## config.mk

```make
export PLATFORM = asap7
export DESIGN_NAME = regfile_wr_arbiter
export DESIGN_NICKNAME = d
export VERILOG_FILES = /design/src/rtl/regfile_wr_arbiter.sv
export SDC_FILE = /design/constraint.sdc
export NUM_CORES = 1
export LEC_CHECK = 0
export ABC_AREA = 1
export BUFFER_PORTS_ARGS = -buffer_cell BUFx2_ASAP7_75t_R
export CAP_MARGIN = 20
export CORE_MARGIN = 3
export CORE_UTILIZATION = 51
export CORNER = BC
export DETAILED_ROUTE_END_ITERATION = 12
export PLACE_DENSITY = 0.83
export SYNTH_ARGS = -nofsm -noshare
export SYNTH_HDL_FRONTEND = slang
export SYNTH_SLANG_ARGS = --single-unit
```

## constraint.sdc

```tcl
# times in ps, capacitances in fF
create_clock -name clk -period 230 [get_ports clk]
set_input_delay 34.5 -clock clk [delete_from_list [all_inputs] [get_ports clk]]
set_output_delay 34.5 -clock clk [all_outputs]
set_load 5 [all_outputs]
```

## src/rtl/regfile_wr_arbiter.sv

```systemverilog
// regfile_wr_arbiter: arbitrates the register file's single write port between
// the pipeline write-back (absolute priority) and a long-latency (LL) unit.
// LL results wait in a DEPTH-entry FIFO and drain on idle WB slots. A busy
// scoreboard tracks outstanding LL destinations for decode hazard detection.
//
// Optional feature macro: RFARB_STARVE_EN (adds starvation counter + pipe_stall).
//
// Ports:
//   clk, n_rst                     clock, async active-low reset
//   wb_wr_en/id/data               pipeline write-back request
//   ll_valid/ll_ready/ll_rd/data   LL result handshake into the FIFO
//   issue_en/issue_rd              LL op issue, marks destination busy
//   rs1_id/rs2_id/rd_id -> hazard  decode hazard check against busy bits
//   rf_wr_en/id/data               register file write port (combinational)
//   fifo_count                     queued LL entries
//   pipe_stall                     starvation stall request (macro only)
module regfile_wr_arbiter #(
  parameter int unsigned XLEN         = 32,
  parameter int unsigned DEPTH        = 4,
  parameter int unsigned STARVE_LIMIT = 8
) (
  input  logic                    clk,
  input  logic                    n_rst,
  input  logic                    wb_wr_en,
  input  logic [4:0]              wb_wr_id,
  input  logic [XLEN-1:0]         wb_wr_data,
  input  logic                    ll_valid,
  output logic                    ll_ready,
  input  logic [4:0]              ll_rd,
  input  logic [XLEN-1:0]         ll_data,
  input  logic                    issue_en,
  input  logic [4:0]              issue_rd,
  input  logic [4:0]              rs1_id,
  input  logic [4:0]              rs2_id,
  input  logic [4:0]              rd_id,
  output logic                    hazard,
  output logic                    rf_wr_en,
  output logic [4:0]              rf_wr_id,
  output logic [XLEN-1:0]         rf_wr_data,
  output logic [$clog2(DEPTH):0]  fifo_count
`ifdef RFARB_STARVE_EN
  ,
  output logic                    pipe_stall
`endif
);

  localparam int unsigned AW = $clog2(DEPTH);
  localparam int unsigned CW = AW + 1;
  localparam int unsigned SW = $clog2(STARVE_LIMIT + 1);

  // Elaboration-time parameter sanity check
  if (DEPTH < 2 || (DEPTH & (DEPTH - 1)) != 0 || STARVE_LIMIT == 0) begin : g_bad_param
    $error("regfile_wr_arbiter: DEPTH must be a power of 2 >= 2, STARVE_LIMIT > 0");
  end

  logic [4:0]      rd_mem_q   [DEPTH];
  logic [4:0]      rd_mem_d   [DEPTH];
  logic [XLEN-1:0] data_mem_q [DEPTH];
  logic [XLEN-1:0] data_mem_d [DEPTH];
  logic [AW-1:0]   wr_ptr_q, wr_ptr_d;
  logic [AW-1:0]   rd_ptr_q, rd_ptr_d;
  logic [CW-1:0]   cnt_q, cnt_d;
  logic [31:0]     busy_q, busy_d;

  logic            wb_act;
  logic            empty;
  logic            push;
  logic            pop;
  logic [4:0]      head_rd;
  logic [XLEN-1:0] head_data;

  assign wb_act    = wb_wr_en & (wb_wr_id != 5'd0);
  assign empty     = (cnt_q == CW'(0));
  assign head_rd   = rd_mem_q[rd_ptr_q];
  assign head_data = data_mem_q[rd_ptr_q];

  // Ready from the registered count only; held low while in reset
  assign ll_ready   = n_rst & (cnt_q < CW'(DEPTH));
  assign push       = ll_valid & ll_ready & (ll_rd != 5'd0);
  assign fifo_count = cnt_q;
  assign hazard     = busy_q[rs1_id] | busy_q[rs2_id] | busy_q[rd_id];

  // Write-port grant: WB first, then FIFO head, else idle with zeroed bus
  always_comb begin
    rf_wr_en   = 1'b0;
    rf_wr_id   = 5'd0;
    rf_wr_data = '0;
    pop        = 1'b0;
    if (n_rst) begin
      if (wb_act) begin
        rf_wr_en   = 1'b1;
        rf_wr_id   = wb_wr_id;
        rf_wr_data = wb_wr_data;
      end else if (!empty) begin
        rf_wr_en   = 1'b1;
        rf_wr_id   = head_rd;
        rf_wr_data = head_data;
        pop        = 1'b1;
      end
    end
  end

  // FIFO and scoreboard next state; issue set is applied after the clear so it wins
  always_comb begin
    rd_mem_d   = rd_mem_q;
    data_mem_d = data_mem_q;
    wr_ptr_d   = wr_ptr_q;
    rd_ptr_d   = rd_ptr_q;
    cnt_d      = CW'(cnt_q + CW'(push) - CW'(pop));
    busy_d     = busy_q;
    if (push) begin
      rd_mem_d[wr_ptr_q]   = ll_rd;
      data_mem_d[wr_ptr_q] = ll_data;
      wr_ptr_d             = AW'(wr_ptr_q + AW'(1));
    end
    if (pop) begin
      rd_ptr_d        = AW'(rd_ptr_q + AW'(1));
      busy_d[head_rd] = 1'b0;
    end
    if (issue_en && issue_rd != 5'd0) begin
      busy_d[issue_rd] = 1'b1;
    end
    busy_d[0] = 1'b0;
  end

  // State registers
  always_ff @(posedge clk or negedge n_rst) begin
    if (!n_rst) begin
      for (int i = 0; i < int'(DEPTH); i++) begin
        rd_mem_q[i]   <= 5'd0;
        data_mem_q[i] <= '0;
      end
      wr_ptr_q <= '0;
      rd_ptr_q <= '0;
      cnt_q    <= '0;
      busy_q   <= '0;
    end else begin
      rd_mem_q   <= rd_mem_d;
      data_mem_q <= data_mem_d;
      wr_ptr_q   <= wr_ptr_d;
      rd_ptr_q   <= rd_ptr_d;
      cnt_q      <= cnt_d;
      busy_q     <= busy_d;
    end
  end

`ifdef RFARB_STARVE_EN
  logic [SW-1:0] starve_q, starve_d;

  // Counts WB-blocked cycles of a waiting head; saturates at the limit
  always_comb begin
    starve_d = starve_q;
    if (pop) begin
      starve_d = SW'(0);
    end else if (!empty && wb_act && starve_q < SW'(STARVE_LIMIT)) begin
      starve_d = SW'(starve_q + SW'(1));
    end
  end

  always_ff @(posedge clk or negedge n_rst) begin
    if (!n_rst) begin
      starve_q <= '0;
    end else begin
      starve_q <= starve_d;
    end
  end

  assign pipe_stall = (starve_q >= SW'(STARVE_LIMIT));
`endif

endmodule

```

# Word-level counts from Yosys, hierarchy flattened
# Cells that the tools add are included.
totals:
  reg_bits: 186
  in_bits: 99
  out_inout_bits: 43
  wordCells: 81
classes:
  add_sub_neg: 4
  n_lt_le_gt_ge: 11
  mux: 35
  n_bitwise: 11
  n_reduce_logical: 8
op_table:
  columns: ["operator", "count"]
  rows:
  - ["32-bit two-way mux", 8]
  - ["128-bit bitwise mux", 1]
  - ["32-bit binary-select mux with 2-bit select", 1]
  - ["32-bit demux with 2-bit select", 1]
  - ["32-bit bitwise AND", 1]
  - ["32-bit NOT", 1]
  - ["32-bit OR", 1]
  - ["5-bit by 6-bit less-than comparator with 1-bit output, second input constant", 5]
  - ["5-bit two-way mux", 6]
  - ["20-bit bitwise mux", 1]
  - ["1-bit binary-select mux with 5-bit select", 3]
  - ["5-bit nonzero test", 3]
  - ["5-bit binary-select mux with 2-bit select", 1]
  - ["1-bit demux with 5-bit select", 2]
  - ["5-bit demux with 2-bit select", 1]
  - ["5-bit by 1-bit greater-or-equal comparator with 1-bit output, second input constant", 2]
  - ["1-bit two-way mux", 10]
  - ["3-bit greater-or-equal comparator, second input constant", 2]
  - ["2-bit NOT with 3-bit output", 2]
  - ["2-bit by 1-bit adder with 2-bit output, second input constant", 2]
  - ["1-bit bitwise AND", 4]
  - ["1-bit logical AND", 4]
  - ["3-bit by 1-bit adder with 3-bit output", 1]
  - ["3-bit logical NOT", 1]
  - ["4 further kinds", 5]

# Longest topological paths before layout
# Gate-level depths: netlist of the first run.
depth:
  depth_word: 13
  ltp_mapped: 10
  ltp_nobuf: 9

# Worst setup path after synthesis of the first run
# No wires, ideal clock.
synth_path:
  path_kind: "register to register"
  from: "register cnt_q[0] (netlist: fifo_count[0])"
  to: "register cnt_q[2] (netlist: fifo_count[2])"
  t_arrival_ps: 214.4
  required_time_ps: 215.3
  path_slack_ps: 0.9
  stages_incl_launch_ff: 10
  n_path_buf: 0
  synth_period_minus_slack_ps: 229.1
  cell_sequence: "DFFASRHQNx1 -> INVx1 -> OR3x1 -> NAND2x2 -> NOR2x2 -> INVx1 -> XOR2x2 -> OR2x2 -> FAx1 -> MAJx2"
synth_between:
  elab_chain_len: 6
synth_lines:
  columns: ["element", "line", "rtl"]
  rows:
  - ["start, declared", "62", "logic [CW-1:0] cnt_q, cnt_d;"]
  - ["start signal, assigned", "142", "cnt_q <= cnt_d;"]
  - ["3-bit less-than comparator", "78", "assign ll_ready = n_rst & (cnt_q < CW'(DEPTH));"]
  - ["1-bit bitwise AND", "78", null]
  - ["1-bit bitwise AND (2 in series)", "79", "assign push = ll_valid & ll_ready & (ll_rd != 5'd0);"]
  - ["3-bit by 1-bit adder with 3-bit output", "109", "cnt_d = CW'(cnt_q + CW'(push) - CW'(pop));"]
  - ["3-bit by 1-bit subtractor with 3-bit output (*)", "109", null]
  - ["named net cnt_d[2]", "62", null]
# Mark *: on every way through the listed nets, which the timed path passes. The rest lies on a longest branch.
# A chain may end at the register's enable or synchronous reset.

# Final worst setup path of the first run
layout_path:
  from: "register rd_ptr_q[0]"
  to: "output rf_wr_data[4]"
layout_between:
  elab_chain_len: 7
layout_lines:
  columns: ["element", "line", "rtl"]
  rows:
  - ["start, declared", "61", "logic [AW-1:0] rd_ptr_q, rd_ptr_d;"]
  - ["start signal, assigned", "141", "rd_ptr_q <= rd_ptr_d;"]
  - ["2-bit NOT with 3-bit output (implied by the code)", "75", "assign head_data = data_mem_q[rd_ptr_q];"]
  - ["32-bit binary-select mux with 2-bit select", "75", null]
  - ["32-bit two-way mux (implied by the code) (2 in series)", "75", null]
  - ["32-bit two-way mux", "94", "end else if (!empty) begin"]
  - ["32-bit two-way mux", "90", "if (wb_act) begin"]
  - ["32-bit two-way mux", "89", "if (n_rst) begin"]
  - ["end, declared", "39", "output logic [XLEN-1:0] rf_wr_data,"]
# No other way between the ends. The select of a mux whose other input is x is not followed.

==> flow_results.xml, run 1 <==
<?xml version="1.0" encoding="UTF-8"?>
<metrics>
  <group name="setup_path">
    <metric name="crit_path_max_fanout" unit="">64</metric>
    <metric name="cpPeakStageDelay" unit="ps">39</metric>
    <metric name="setup.worst_path.start_class" unit="">flip-flop</metric>
    <metric name="crit_path_to" unit="">rf_wr_data[4]</metric>
    <metric name="timing.critical_path.from" unit="">rd_ptr_q[0]</metric>
    <metric name="arrival" unit="ps">256</metric>
    <metric name="length_in_cells_of_the_worst_reg_to_reg_path" unit="">10</metric>
    <metric name="reg2reg_slack" unit="ps">-3</metric>
    <metric name="timing.critical_path.cells" unit="">BUFx3 -&gt; BUFx24 -&gt; AO21x1 -&gt; AO21x1 -&gt; NAND2x1 -&gt; AO32x1 -&gt; BUFx3</metric>
    <metric name="cp_top_family" unit="">compound AO/OA/AOI/OAI gates</metric>
    <metric name="worstSetupPathType" unit="">reg -&gt; out</metric>
    <metric name="timing.critical_path.to_type" unit="">output pin</metric>
    <metric name="cell_with_the_biggest_individual_delay_on_the_critical_path" unit="">DFFASRHQNx1</metric>
    <metric name="worstReg2RegEnd" unit="">fifo_count[2]</metric>
    <metric name="cp.buffers_inverters" unit="">3</metric>
    <metric name="timing.critical_path.required" unit="ps">196</metric>
    <metric name="reg2reg_from" unit="">fifo_count[2]</metric>
    <metric name="cp_num_cells" unit="">7</metric>
  </group>
  <group name="detailed_routing">
    <metric name="drt-vias-per-instance" unit="">7.189</metric>
    <metric name="m3_wirelength_from_detailed_routing" unit="mm">1.888</metric>
    <metric name="route.detailed.wl_per_inst" unit="um">2.221</metric>
    <metric name="detailroute.via_count" unit="">12460</metric>
    <metric name="wire_length_on_m2" unit="mm">1.304</metric>
    <metric name="drcViolationCount" unit="">0</metric>
    <metric name="drtAntennaViolNets" unit="">0</metric>
    <metric name="route.final.wire_length" unit="mm">3.849</metric>
    <metric name="drt_iter0_markers" unit="">274</metric>
    <metric name="detailroute.wirelength.m4" unit="um">473</metric>
    <metric name="drt_pre_antenna_iters" unit="">4</metric>
  </group>
  <group name="yosys">
    <metric name="ys_seq_area_share" unit="%">42.65</metric>
    <metric name="synth_warnings" unit="">1</metric>
    <metric name="ys_seq_elements" unit="">186</metric>
    <metric name="ys_dominant_reg_cell" unit="">DFFASRHQNx1</metric>
    <metric name="postSynthCellCount" unit="">1163</metric>
    <metric name="synthesis.area" unit="um^2">165.3</metric>
    <metric name="async_flop_share" unit="%">100.0</metric>
    <metric name="syn-mean-instance-area" unit="um^2">0.1421</metric>
    <metric name="synth.lib_cells_used.distinct" unit="">34</metric>
  </group>
  <group name="placed_design">
    <metric name="placedCellCount" unit="">1579</metric>
    <metric name="pre_cts_ws" unit="ps">0.7478</metric>
    <metric name="post_dp_cell_area" unit="um^2">183.2</metric>
    <metric name="place.detailed.hpwl" unit="mm">2.733</metric>
    <metric name="port-buffer-count" unit="">141</metric>
    <metric name="gp_routability_congestion" unit="">0.5477</metric>
  </group>
  <group name="final_layout">
    <metric name="stdcell_count" unit="">1733</metric>
    <metric name="design.final.nets" unit="">1691</metric>
    <metric name="n_antenna_cell" unit="">0</metric>
    <metric name="layout.core_utilization" unit="%">63.55</metric>
    <metric name="layout-drive-gt1-share" unit="%">31.75</metric>
    <metric name="layout.cells.most_common" unit="">NOR2x1</metric>
    <metric name="mostFrequentLayoutCells" unit="">234 x NOR2x1, 187 x BUFx2, 186 x DFFASRHQNx1, 186 x TIEHIx1, 173 x AO21x1</metric>
    <metric name="area_growth_syn_to_layout" unit="%">20.96</metric>
    <metric name="finish.instance_area" unit="um^2">200.0</metric>
  </group>
  <group name="timing">
    <metric name="max_slew_violation_total_from_the_final_report" unit="">0</metric>
    <metric name="postLayoutSetupSlackWorst" unit="ps">-60.46</metric>
    <metric name="report.final.setup_viol" unit="">40</metric>
    <metric name="period_minus_slack" unit="ps">290.5</metric>
    <metric name="clock.fmax" unit="MHz">3443</metric>
    <metric name="layout_worst_path_cycle_share" unit="%">126.3</metric>
    <metric name="setup_repair_after_global_routing_missed_its_margin" unit="">yes</metric>
    <metric name="transition_time_at_the_pin_with_the_least_slew_margin" unit="ps">136.0</metric>
    <metric name="fin_worst_skew" unit="ps">5.298</metric>
    <metric name="hold_viol_final" unit="">0</metric>
    <metric name="timing.max_slew.rel_slack" unit="%">57.51</metric>
  </group>
  <group name="clocking">
    <metric name="clock_tree.buffer_depth" unit="">2</metric>
    <metric name="cts_made_buffers" unit="">17</metric>
    <metric name="clk_latency" unit="ps">65</metric>
    <metric name="cts_htree_levels" unit="">4</metric>
    <metric name="tritoncts" unit="">done</metric>
    <metric name="clk_pin_slew_worst_paths" unit="ps">15</metric>
    <metric name="number_of_sinks_on_the_clock_net" unit="">186</metric>
    <metric name="cts_root_buf" unit="">BUFx4</metric>
  </group>
  <group name="flow_run">
    <metric name="maxCapViolations" unit="">0</metric>
  </group>
  <group name="power">
    <metric name="pwr_density_cell" unit="nW/um^2">38050</metric>
    <metric name="finalPower" unit="uW">7608</metric>
    <metric name="cellLeakagePower" unit="uW">0.09708</metric>
    <metric name="power.ir.vdd_worst" unit="V">0.01548</metric>
  </group>
  <group name="outcome">
    <metric name="failed_checks" unit="">setup timing</metric>
    <metric name="run_status" unit="">finished, violations left</metric>
  </group>
  <group name="floorplan">
    <metric name="die_height" unit="um">24.00</metric>
    <metric name="design.core.area" unit="um^2">314.6</metric>
    <metric name="initial_core_util" unit="%">52.54</metric>
    <metric name="die-width" unit="um">24.00</metric>
    <metric name="placement_rows" unit="">65</metric>
    <metric name="floorplan.die_area" unit="um^2">576.1</metric>
    <metric name="ios" unit="">142</metric>
  </group>
  <group name="grt">
    <metric name="maximum_number_of_pins_on_one_net_before_global_route_repair" unit="">81</metric>
    <metric name="globalRouteOverflowTotal" unit="">0</metric>
    <metric name="gr-usage-all-layers" unit="%">7.873</metric>
    <metric name="grt_first_pass_wirelength" unit="mm">6.029</metric>
    <metric name="via_count_of_the_first_global_routing_pass" unit="">11350</metric>
  </group>
  <group name="worst_hold_path">
    <metric name="hp-class" unit="">in -&gt; reg</metric>
  </group>
</metrics>
routing by layer:
metal	vias to the layer above	global-route usage, %	part of all wire (%)
M1	4610	-	-
M2	6801	17.60	34
M3	926	15.62	49
M4	122	2.558	12
M5	0	2.524	4.7
M6	0	0	0
M7	-	0	0
cell families after synthesis:
family,count (synthesis),share of synthesized area [%]
flip-flops,186,42.65
other,1,0.02646
AO/OA/AOI/OAI,459,28.49
buffers and inverters,134,7.647
adder cells (fa/ha/maj),2,0.2029
AND/OR/NAND/NOR,375,20.40
XOR/XNOR,6,0.5821
per-stage QoR:
stage	setup TNS (ps)	hold WS, ps
global placement	0	45.95
detailed placement	0	46.15
CTS	-1856	0.02125
floorplan	0	17.60
global route	-2194	0.1790
finish	-1954	3.541
cell usage after synthesis, types with 3 or more instances:
| library cell | instances | area share [%] |
|---|---|---|
| AND2x2 | 11 | 0.58 |
| AND3x1 | 7 | 0.37 |
| AO21x1 | 173 | 9.2 |
| AO21x2 | 120 | 7.4 |
| AO32x1 | 36 | 2.5 |
| AOI211x1 | 5 | 0.53 |
| AOI21x1 | 34 | 2.4 |
| BUFx12f | 14 | 2.2 |
| BUFx2 | 48 | 2.1 |
| BUFx3 | 10 | 0.53 |
| BUFx6f | 17 | 1.5 |
| DFFASRHQNx1 | 186 | 43 |
| INVx1 | 39 | 1.0 |
| INVx2 | 4 | 0.14 |
| NAND2x1 | 98 | 5.2 |
| NAND2x2 | 5 | 0.44 |
| NOR2x1 | 236 | 12 |
| NOR2x2 | 3 | 0.26 |
| OA21x2 | 4 | 0.25 |
| OAI21x1 | 83 | 5.9 |
| OR4x1 | 3 | 0.19 |
| OR5x1 | 7 | 0.49 |
| XOR2x2 | 6 | 0.58 |
worst reg2reg max path: cells and delay by family (launching register included):
family | cells | stage delay [ps]
DFF | 1 | 44
xor gates and xnor gates | 1 | 20
adders and majority gates | 2 | 39
and+or+nand+nor | 4 | 81
buffers and inverters | 3 | 37
layout make-up:
cell class / instances / area (um^2)
Sequential cell: 186 / 70.51
Timing Repair Buffer: 313 / 26.97
Clock buffer: 21 / 4.126
Clock inverter: 10 / 1.968
Fill cell: 1508 / 114.7
Multi-Input combinational cell: 842 / 82.29
Inverter: 45 / 2.158
Tap cell: 130 / 3.791
Tie cell: 186 / 8.136
how the worst min path moves through the flow:
stage | startpoint | slack (ps) | endpoint | depth (start not counted)
floorplan | n_rst | 18 | busy_q[10] | 0
global placement | busy_q[10] | 46 | busy_q[10] | 1
detailed placement | busy_q[24] | 46 | busy_q[24] | 1
CTS | ll_data[2] | 0.02 | data_mem_q[98] | 3
global route | ll_rd[3] | 0.2 | rd_mem_q[13] | 3
finish | ll_data[12] | 4 | data_mem_q[108] | 3
registers in the layout, summed over array words and instances (netlist names):
signal / flops
busy_q: 31
data_mem_q: 128
fifo_count: 3
rd_mem_q: 20
rd_ptr_q: 2
wr_ptr_q: 2
power breakdown:
| group | switching (uW) | internal, uW | leakage [uW] |
|---|---|---|---|
| combinational | 1880 | 1990 | 0.0702 |
| clock | 499 | 536 | 0.00480 |
| sequential | 542 | 2160 | 0.0220 |
timing repair:
| item | 4_1_cts | 5_1_grt |
|---|---|---|
| pin swaps | 11 | 20 |
| hold endpoints to repair | 156 | 16 |
| cloned | 1 | 0 |
| hold buffers | 78 | 7 |
| resized for setup | 49 | 4 |
| setup buffers | 33 | 4 |
| setup endpoints to repair | 38 | 56 |
(Power assumes the default switching activity.)
==> run 2: changes to the inputs <==
--- a/config.mk
+++ b/config.mk
@@ -8,7 +8,7 @@
 export ABC_AREA = 1
 export BUFFER_PORTS_ARGS = -buffer_cell BUFx2_ASAP7_75t_R
 export CAP_MARGIN = 20
-export CORE_MARGIN = 3
+export CORE_MARGIN = 1
 export CORE_UTILIZATION = 51
 export CORNER = BC
 export DETAILED_ROUTE_END_ITERATION = 12
==> run 2 against run 1 <==
Final area grew 0.55%. Core utilization shrank 0.62 points. Clock skew shrank 0.34 ps. Worst setup slack gained 8.3 ps. Largest power group unchanged. Fmax grew 2.9%. Routed wire length shrank 5.1%. Die area shrank 31%. Highest routed layer unchanged. The flow still finishes with violations (setup timing).
==> flow_results.xml, run 2 (synthesized netlist as in run 1, its figures left out) <==
<?xml version="1.0" encoding="UTF-8"?>
<metrics>
  <group name="final_layout">
    <metric name="area_growth_syn_to_layout" unit="%">21.63</metric>
    <metric name="layout_top_registers" unit="">data_mem_q (128), busy_q (31), rd_mem_q (20)</metric>
    <metric name="n_antenna_cell" unit="">0</metric>
    <metric name="mostFrequentLayoutCells" unit="">234 x NOR2x1, 195 x BUFx2, 186 x DFFASRHQNx1, 186 x TIEHIx1, 173 x AO21x1</metric>
    <metric name="stdcell_count" unit="">1745</metric>
    <metric name="finish.instance_area" unit="um^2">201.1</metric>
    <metric name="design.final.nets" unit="">1701</metric>
    <metric name="largest_reg_flops" unit="">128</metric>
    <metric name="largest-register" unit="">data_mem_q</metric>
    <metric name="layout.cells.most_common" unit="">NOR2x1</metric>
    <metric name="layout-drive-gt1-share" unit="%">32.24</metric>
  </group>
  <group name="detailed_routing">
    <metric name="drt_iter0_markers" unit="">240</metric>
    <metric name="route.final.wire_length" unit="mm">3.654</metric>
    <metric name="drcViolationCount" unit="">0</metric>
    <metric name="drtAntennaViolNets" unit="">0</metric>
    <metric name="route.detailed.wl_per_inst" unit="um">2.094</metric>
    <metric name="m3_wirelength_from_detailed_routing" unit="mm">1.816</metric>
    <metric name="drt-vias-per-instance" unit="">7.103</metric>
    <metric name="detailroute.via_count" unit="">12400</metric>
    <metric name="drt_pre_antenna_iters" unit="">5</metric>
    <metric name="detailroute.wirelength.m4" unit="um">481</metric>
    <metric name="wire_length_on_m2" unit="mm">1.250</metric>
  </group>
  <group name="clocking">
    <metric name="clk_pin_slew_worst_paths" unit="ps">14</metric>
    <metric name="clock_tree.buffer_depth" unit="">2</metric>
    <metric name="cts_made_buffers" unit="">17</metric>
    <metric name="tritoncts" unit="">done</metric>
    <metric name="cts_root_buf" unit="">BUFx4</metric>
    <metric name="cts_htree_levels" unit="">4</metric>
    <metric name="clk_latency" unit="ps">64</metric>
    <metric name="number_of_sinks_on_the_clock_net" unit="">186</metric>
  </group>
  <group name="setup_path">
    <metric name="worstSetupPathType" unit="">reg -&gt; out</metric>
    <metric name="timing.critical_path.to_type" unit="">output pin</metric>
    <metric name="timing.critical_path.required" unit="ps">196</metric>
    <metric name="timing.critical_path.cells" unit="">INVx1 -&gt; OR3x1 -&gt; NAND2x2 -&gt; NOR2x2 -&gt; BUFx6f -&gt; AND2x4 -&gt; AO21x1 -&gt; BUFx3</metric>
    <metric name="reg2reg_slack" unit="ps">-13</metric>
    <metric name="arrival" unit="ps">248</metric>
    <metric name="cell_with_the_biggest_individual_delay_on_the_critical_path" unit="">DFFASRHQNx1</metric>
    <metric name="cpPeakStageDelay" unit="ps">44</metric>
    <metric name="crit_path_max_fanout" unit="">5</metric>
    <metric name="setup.worst_path.start_class" unit="">flip-flop</metric>
  </group>
  <group name="timing">
    <metric name="transition_time_at_the_pin_with_the_least_slew_margin" unit="ps">128.0</metric>
    <metric name="report.final.setup_viol" unit="">54</metric>
    <metric name="period_minus_slack" unit="ps">282.2</metric>
    <metric name="timing.max_slew.rel_slack" unit="%">59.99</metric>
    <metric name="setup_total_negative_slack" unit="ps">-1983</metric>
    <metric name="postLayoutSetupSlackWorst" unit="ps">-52.15</metric>
    <metric name="setup_repair_after_global_routing_missed_its_margin" unit="">yes</metric>
    <metric name="hold_viol_final" unit="">0</metric>
    <metric name="fin_worst_skew" unit="ps">4.962</metric>
    <metric name="clock.fmax" unit="MHz">3544</metric>
    <metric name="max_slew_violation_total_from_the_final_report" unit="">0</metric>
    <metric name="layout_worst_path_cycle_share" unit="%">122.7</metric>
  </group>
  <group name="floorplan">
    <metric name="ios" unit="">142</metric>
    <metric name="placement_rows" unit="">66</metric>
    <metric name="design.core.area" unit="um^2">319.5</metric>
    <metric name="initial_core_util" unit="%">51.74</metric>
    <metric name="die-width" unit="um">20.00</metric>
    <metric name="die_height" unit="um">20.00</metric>
    <metric name="floorplan.die_area" unit="um^2">400.1</metric>
  </group>
  <group name="power">
    <metric name="power.ir.vdd_worst" unit="V">0.01137</metric>
    <metric name="finalPower" unit="uW">7632</metric>
    <metric name="cellLeakagePower" unit="uW">0.09778</metric>
    <metric name="pwr_density_cell" unit="nW/um^2">37960</metric>
  </group>
  <group name="placed_design">
    <metric name="placedCellCount" unit="">1584</metric>
    <metric name="gp_routability_congestion" unit="">0.5707</metric>
    <metric name="post_dp_cell_area" unit="um^2">183.0</metric>
    <metric name="place.detailed.hpwl" unit="mm">2.547</metric>
    <metric name="port-buffer-count" unit="">141</metric>
  </group>
  <group name="outcome">
    <metric name="run_status" unit="">finished, violations left</metric>
    <metric name="failed_checks" unit="">setup timing</metric>
  </group>
  <group name="grt">
    <metric name="globalRouteOverflowTotal" unit="">0</metric>
    <metric name="via_count_of_the_first_global_routing_pass" unit="">11490</metric>
    <metric name="gr-usage-all-layers" unit="%">11.00</metric>
    <metric name="grt_first_pass_wirelength" unit="mm">5.791</metric>
    <metric name="maximum_number_of_pins_on_one_net_before_global_route_repair" unit="">81</metric>
  </group>
  <group name="worst_hold_path">
    <metric name="hp-class" unit="">in -&gt; reg</metric>
  </group>
  <group name="flow_run">
    <metric name="maxCapViolations" unit="">0</metric>
  </group>
</metrics>
==> run 2: critical path, delay by kind of cell, from the launching register on <==
kind / cells / cell delay (ps)
compound gates: 1 / 16
buf+inv: 3 / 48
simple gates: 4 / 74
flops: 1 / 44
==> run 2: what timing repair did <==
action	4_1_cts	5_1_grt
hold endpoints to repair	168	8
pin swaps	18	20
gates cloned	3	1
setup endpoints to repair	38	56
setup buffers	29	11
resized for setup	47	7
hold buffers	82	5
==> run 2: layout make-up <==
| type | instances | area (um^2) |
|---|---|---|
| Sequential cell | 186 | 70.51 |
| Inverter | 45 | 2.158 |
| Tap cell | 132 | 3.849 |
| Multi-Input combinational cell | 842 | 82.35 |
| Clock inverter | 13 | 2.508 |
| Timing Repair Buffer | 323 | 27.95 |
| Clock buffer | 18 | 3.601 |
| Fill cell | 1545 | 118.4 |
| Tie cell | 186 | 8.136 |
==> run 2: power breakdown <==
part / total [uW] / leakage [uW] / internal, uW / switching [uW]
logic: 3910 / 0.0711 / 2020 / 1890
clock network: 1010 / 0.00466 / 491 / 519
registers: 2710 / 0.0220 / 2160 / 551
==> run 2: worst paths after layout <==
path	cells after the start	to	from
setup / recovery	8	rf_wr_id[1]	fifo_count[2]
hold / removal	3	rd_mem_q[17]	ll_rd[2]
setup reg to reg	11	busy_q[15]	fifo_count[2]
hold reg to reg	1	busy_q[22]	busy_q[22]
max in group asynchronous	5	busy_q[6]	n_rst
min in group asynchronous	3	busy_q[28]	n_rst
==> run 2: stage by stage <==
step                      hold WS [ps]  setup WS (ps)  utilization [%]
final                            1.311         -52.15            62.93
after global routing            0.2704         -59.80            62.93
after CTS                       0.1957         -53.76            62.43
after detailed placement         46.76          8.728            57.29
after global placement           45.92          9.399            57.29
after floorplan                  17.60         0.8684                -
==> run 2: metal layers <==
| metal | part of all wire [%] | vias up | global-route usage (%) |
|---|---|---|---|
| M1 | - | 4630 | - |
| M2 | 34 | 6685 | 26.49 |
| M3 | 50 | 994 | 22.20 |
| M4 | 13 | 86 | 2.528 |
| M5 | 2.8 | 0 | 2.618 |
| M6 | 0 | 0 | 0 |
| M7 | 0 | - | 0 |
==> run 3: changes to the inputs <==
--- a/config.mk
+++ b/config.mk
@@ -9,10 +9,10 @@
 export BUFFER_PORTS_ARGS = -buffer_cell BUFx2_ASAP7_75t_R
 export CAP_MARGIN = 20
 export CORE_MARGIN = 1
-export CORE_UTILIZATION = 51
+export CORE_UTILIZATION = 45
 export CORNER = BC
 export DETAILED_ROUTE_END_ITERATION = 12
-export PLACE_DENSITY = 0.83
+export PLACE_DENSITY = 0.76
 export SYNTH_ARGS = -nofsm -noshare
 export SYNTH_HDL_FRONTEND = slang
 export SYNTH_SLANG_ARGS = --single-unit
==> run 3 against run 2 <==
The flow still finishes with violations (setup timing). Largest cell class unchanged. Critical path depth did not move. Clock-buffer cell count rose by 1. Largest power group unchanged. Clock skew rose by 0.25 ps. Critical endpoint is now rf_wr_data[6]. Final cell count rose by 1.6%. Via count rose by 2.2%. Critical path type unchanged.
==> flow_results.xml, run 3 (synthesized netlist as in run 1, its figures left out) <==
<?xml version="1.0" encoding="UTF-8"?>
<metrics>
  <group name="timing">
    <metric name="timing.max_slew.rel_slack" unit="%">68.61</metric>
    <metric name="fin_worst_skew" unit="ps">5.212</metric>
    <metric name="max_slew_violation_total_from_the_final_report" unit="">0</metric>
    <metric name="setup_repair_after_global_routing_missed_its_margin" unit="">yes</metric>
    <metric name="transition_time_at_the_pin_with_the_least_slew_margin" unit="ps">100.4</metric>
    <metric name="report.final.setup_viol" unit="">39</metric>
    <metric name="hold_viol_final" unit="">0</metric>
    <metric name="clock.fmax" unit="MHz">3521</metric>
    <metric name="setup_total_negative_slack" unit="ps">-1894</metric>
    <metric name="postLayoutSetupSlackWorst" unit="ps">-54.03</metric>
    <metric name="period_minus_slack" unit="ps">284.0</metric>
    <metric name="layout_worst_path_cycle_share" unit="%">123.5</metric>
  </group>
  <group name="floorplan">
    <metric name="die_height" unit="um">21.17</metric>
    <metric name="ios" unit="">142</metric>
    <metric name="placement_rows" unit="">70</metric>
    <metric name="design.core.area" unit="um^2">361.3</metric>
    <metric name="die-width" unit="um">21.17</metric>
    <metric name="initial_core_util" unit="%">45.75</metric>
    <metric name="floorplan.die_area" unit="um^2">448.0</metric>
  </group>
  <group name="grt">
    <metric name="grt_first_pass_wirelength" unit="mm">5.969</metric>
    <metric name="via_count_of_the_first_global_routing_pass" unit="">11600</metric>
    <metric name="gr-usage-all-layers" unit="%">10.17</metric>
    <metric name="globalRouteOverflowTotal" unit="">0</metric>
    <metric name="maximum_number_of_pins_on_one_net_before_global_route_repair" unit="">44</metric>
  </group>
  <group name="detailed_routing">
    <metric name="wire_length_on_m2" unit="mm">1.408</metric>
    <metric name="drcViolationCount" unit="">0</metric>
    <metric name="detailroute.via_count" unit="">12670</metric>
    <metric name="m3_wirelength_from_detailed_routing" unit="mm">1.884</metric>
    <metric name="detailroute.wirelength.m4" unit="um">419</metric>
    <metric name="route.detailed.wl_per_inst" unit="um">2.142</metric>
    <metric name="drt_pre_antenna_iters" unit="">4</metric>
    <metric name="drtAntennaViolNets" unit="">0</metric>
    <metric name="route.final.wire_length" unit="mm">3.798</metric>
    <metric name="drt_iter0_markers" unit="">260</metric>
    <metric name="drt-vias-per-instance" unit="">7.147</metric>
  </group>
  <group name="final_layout">
    <metric name="layout-drive-gt1-share" unit="%">33.01</metric>
    <metric name="mostFrequentLayoutCells" unit="">234 x NOR2x1, 195 x BUFx2, 186 x DFFASRHQNx1, 186 x TIEHIx1, 173 x AO21x1</metric>
    <metric name="layout_top_registers" unit="">data_mem_q (128), busy_q (31), rd_mem_q (20)</metric>
    <metric name="largest_reg_flops" unit="">128</metric>
    <metric name="layout.cells.most_common" unit="">NOR2x1</metric>
    <metric name="design.final.nets" unit="">1720</metric>
    <metric name="area_growth_syn_to_layout" unit="%">23.73</metric>
    <metric name="n_antenna_cell" unit="">0</metric>
    <metric name="largest-register" unit="">data_mem_q</metric>
    <metric name="fillerInstances" unit="">1791</metric>
  </group>
  <group name="power">
    <metric name="cellLeakagePower" unit="uW">0.1002</metric>
    <metric name="pwr_density_cell" unit="nW/um^2">38190</metric>
    <metric name="power.ir.vdd_worst" unit="V">0.01109</metric>
  </group>
  <group name="placed_design">
    <metric name="place.detailed.hpwl" unit="mm">2.656</metric>
    <metric name="port-buffer-count" unit="">141</metric>
    <metric name="pre_cts_ws" unit="ps">7.648</metric>
    <metric name="gp_routability_congestion" unit="">0.5574</metric>
  </group>
  <group name="clocking">
    <metric name="clk_pin_slew_worst_paths" unit="ps">15</metric>
    <metric name="cts_htree_levels" unit="">4</metric>
    <metric name="cts_root_buf" unit="">BUFx4</metric>
    <metric name="clock_tree.buffer_depth" unit="">2</metric>
    <metric name="cts_made_buffers" unit="">17</metric>
    <metric name="clk_latency" unit="ps">65</metric>
    <metric name="number_of_sinks_on_the_clock_net" unit="">186</metric>
    <metric name="tritoncts" unit="">done</metric>
  </group>
  <group name="setup_path">
    <metric name="timing.critical_path.to_type" unit="">output pin</metric>
    <metric name="crit_path_max_fanout" unit="">9</metric>
    <metric name="worstSetupPathType" unit="">reg -&gt; out</metric>
    <metric name="arrival" unit="ps">250</metric>
    <metric name="timing.critical_path.required" unit="ps">196</metric>
    <metric name="setup.worst_path.start_class" unit="">flip-flop</metric>
  </group>
  <group name="flow_run">
    <metric name="maxCapViolations" unit="">0</metric>
  </group>
  <group name="outcome">
    <metric name="run_status" unit="">finished, violations left</metric>
    <metric name="failed_checks" unit="">setup timing</metric>
  </group>
  <group name="worst_hold_path">
    <metric name="hp-class" unit="">in -&gt; async</metric>
  </group>
</metrics>
run 3: what timing repair did:
item	in CTS	in global routing
endpoints found under the hold margin	181	10
setup endpoints to repair	38	63
pin swaps	27	19
gates resized for setup	56	8
setup buffers	35	6
cloned	4	3
hold buffers	84	4
run 3: per-stage QoR:
| step | cell area, um^2 | hold slack, ps | total power [uW] | utilization [%] | instances |
|---|---|---|---|---|---|
| detailed placement | 184.6 | 45.07 | 6330 | 51.09 | 1605 |
| global route | 204.5 | 0.5189 | 8037 | 56.61 | 1773 |
| global placement | 184.6 | 44.64 | 6285 | 51.09 | 1605 |
| CTS | 203.2 | 0.006821 | 7729 | 56.24 | 1760 |
| floorplan | 173.4 | 17.60 | 5797 | - | 1348 |
| finish | 204.5 | 2.968 | 7811 | 56.61 | 1773 |
run 3: worst paths after layout:
path	start	end	slack, ps	depth (start not counted)
setup reg to reg	fifo_count[2]	busy_q[10]	0.5	10
max in group asynchronous	n_rst	rd_mem_q[6]	152	4
hold reg to reg	busy_q[30]	busy_q[30]	46	1
setup / recovery	rd_ptr_q[0]	rf_wr_data[6]	-54	8
hold / removal	n_rst	data_mem_q[70]	3	3
min in group clk	ll_rd[0]	rd_mem_q[10]	4	3
run 3: where the power goes:
part | leakage [uW] | total (uW) | switching [uW] | internal (uW)
sequential | 0.0220 | 2710 | 550 | 2160
combinational | 0.0732 | 4050 | 1920 | 2120
clock | 0.00491 | 1060 | 550 | 508
total | 0.100 | 7810 | 3020 | 4790
run 3: metal layers:
metal	vias up	global-route usage [%]
M4	92	2.263
M6	2	0
M7	-	0
M2	6978	24.73
M5	2	1.980
M1	4669	-
M3	928	20.67
run 3: cell type report:
class	instances	area, um^2	share of cell area, %
clock buffers	19	3.718	1.818
clock inverters	13	3.426	1.675
inverters	45	2.158	1.055
multi-input cells	842	82.25	40.21
flip-flops and latches	186	70.51	34.47
well taps	140	4.082	1.996
tie cells	186	8.136	3.978
repair buffers	342	30.25	14.79
run 3: worst max-delay path: stages (launching register included):
cell and delay (ps):
DFFASRHQNx1 50, BUFx3 20, INVx5 10, BUFx6f 18, AO21x1 18, AO21x1 18, NAND2x1 10, AO32x1 18
BUFx3 17
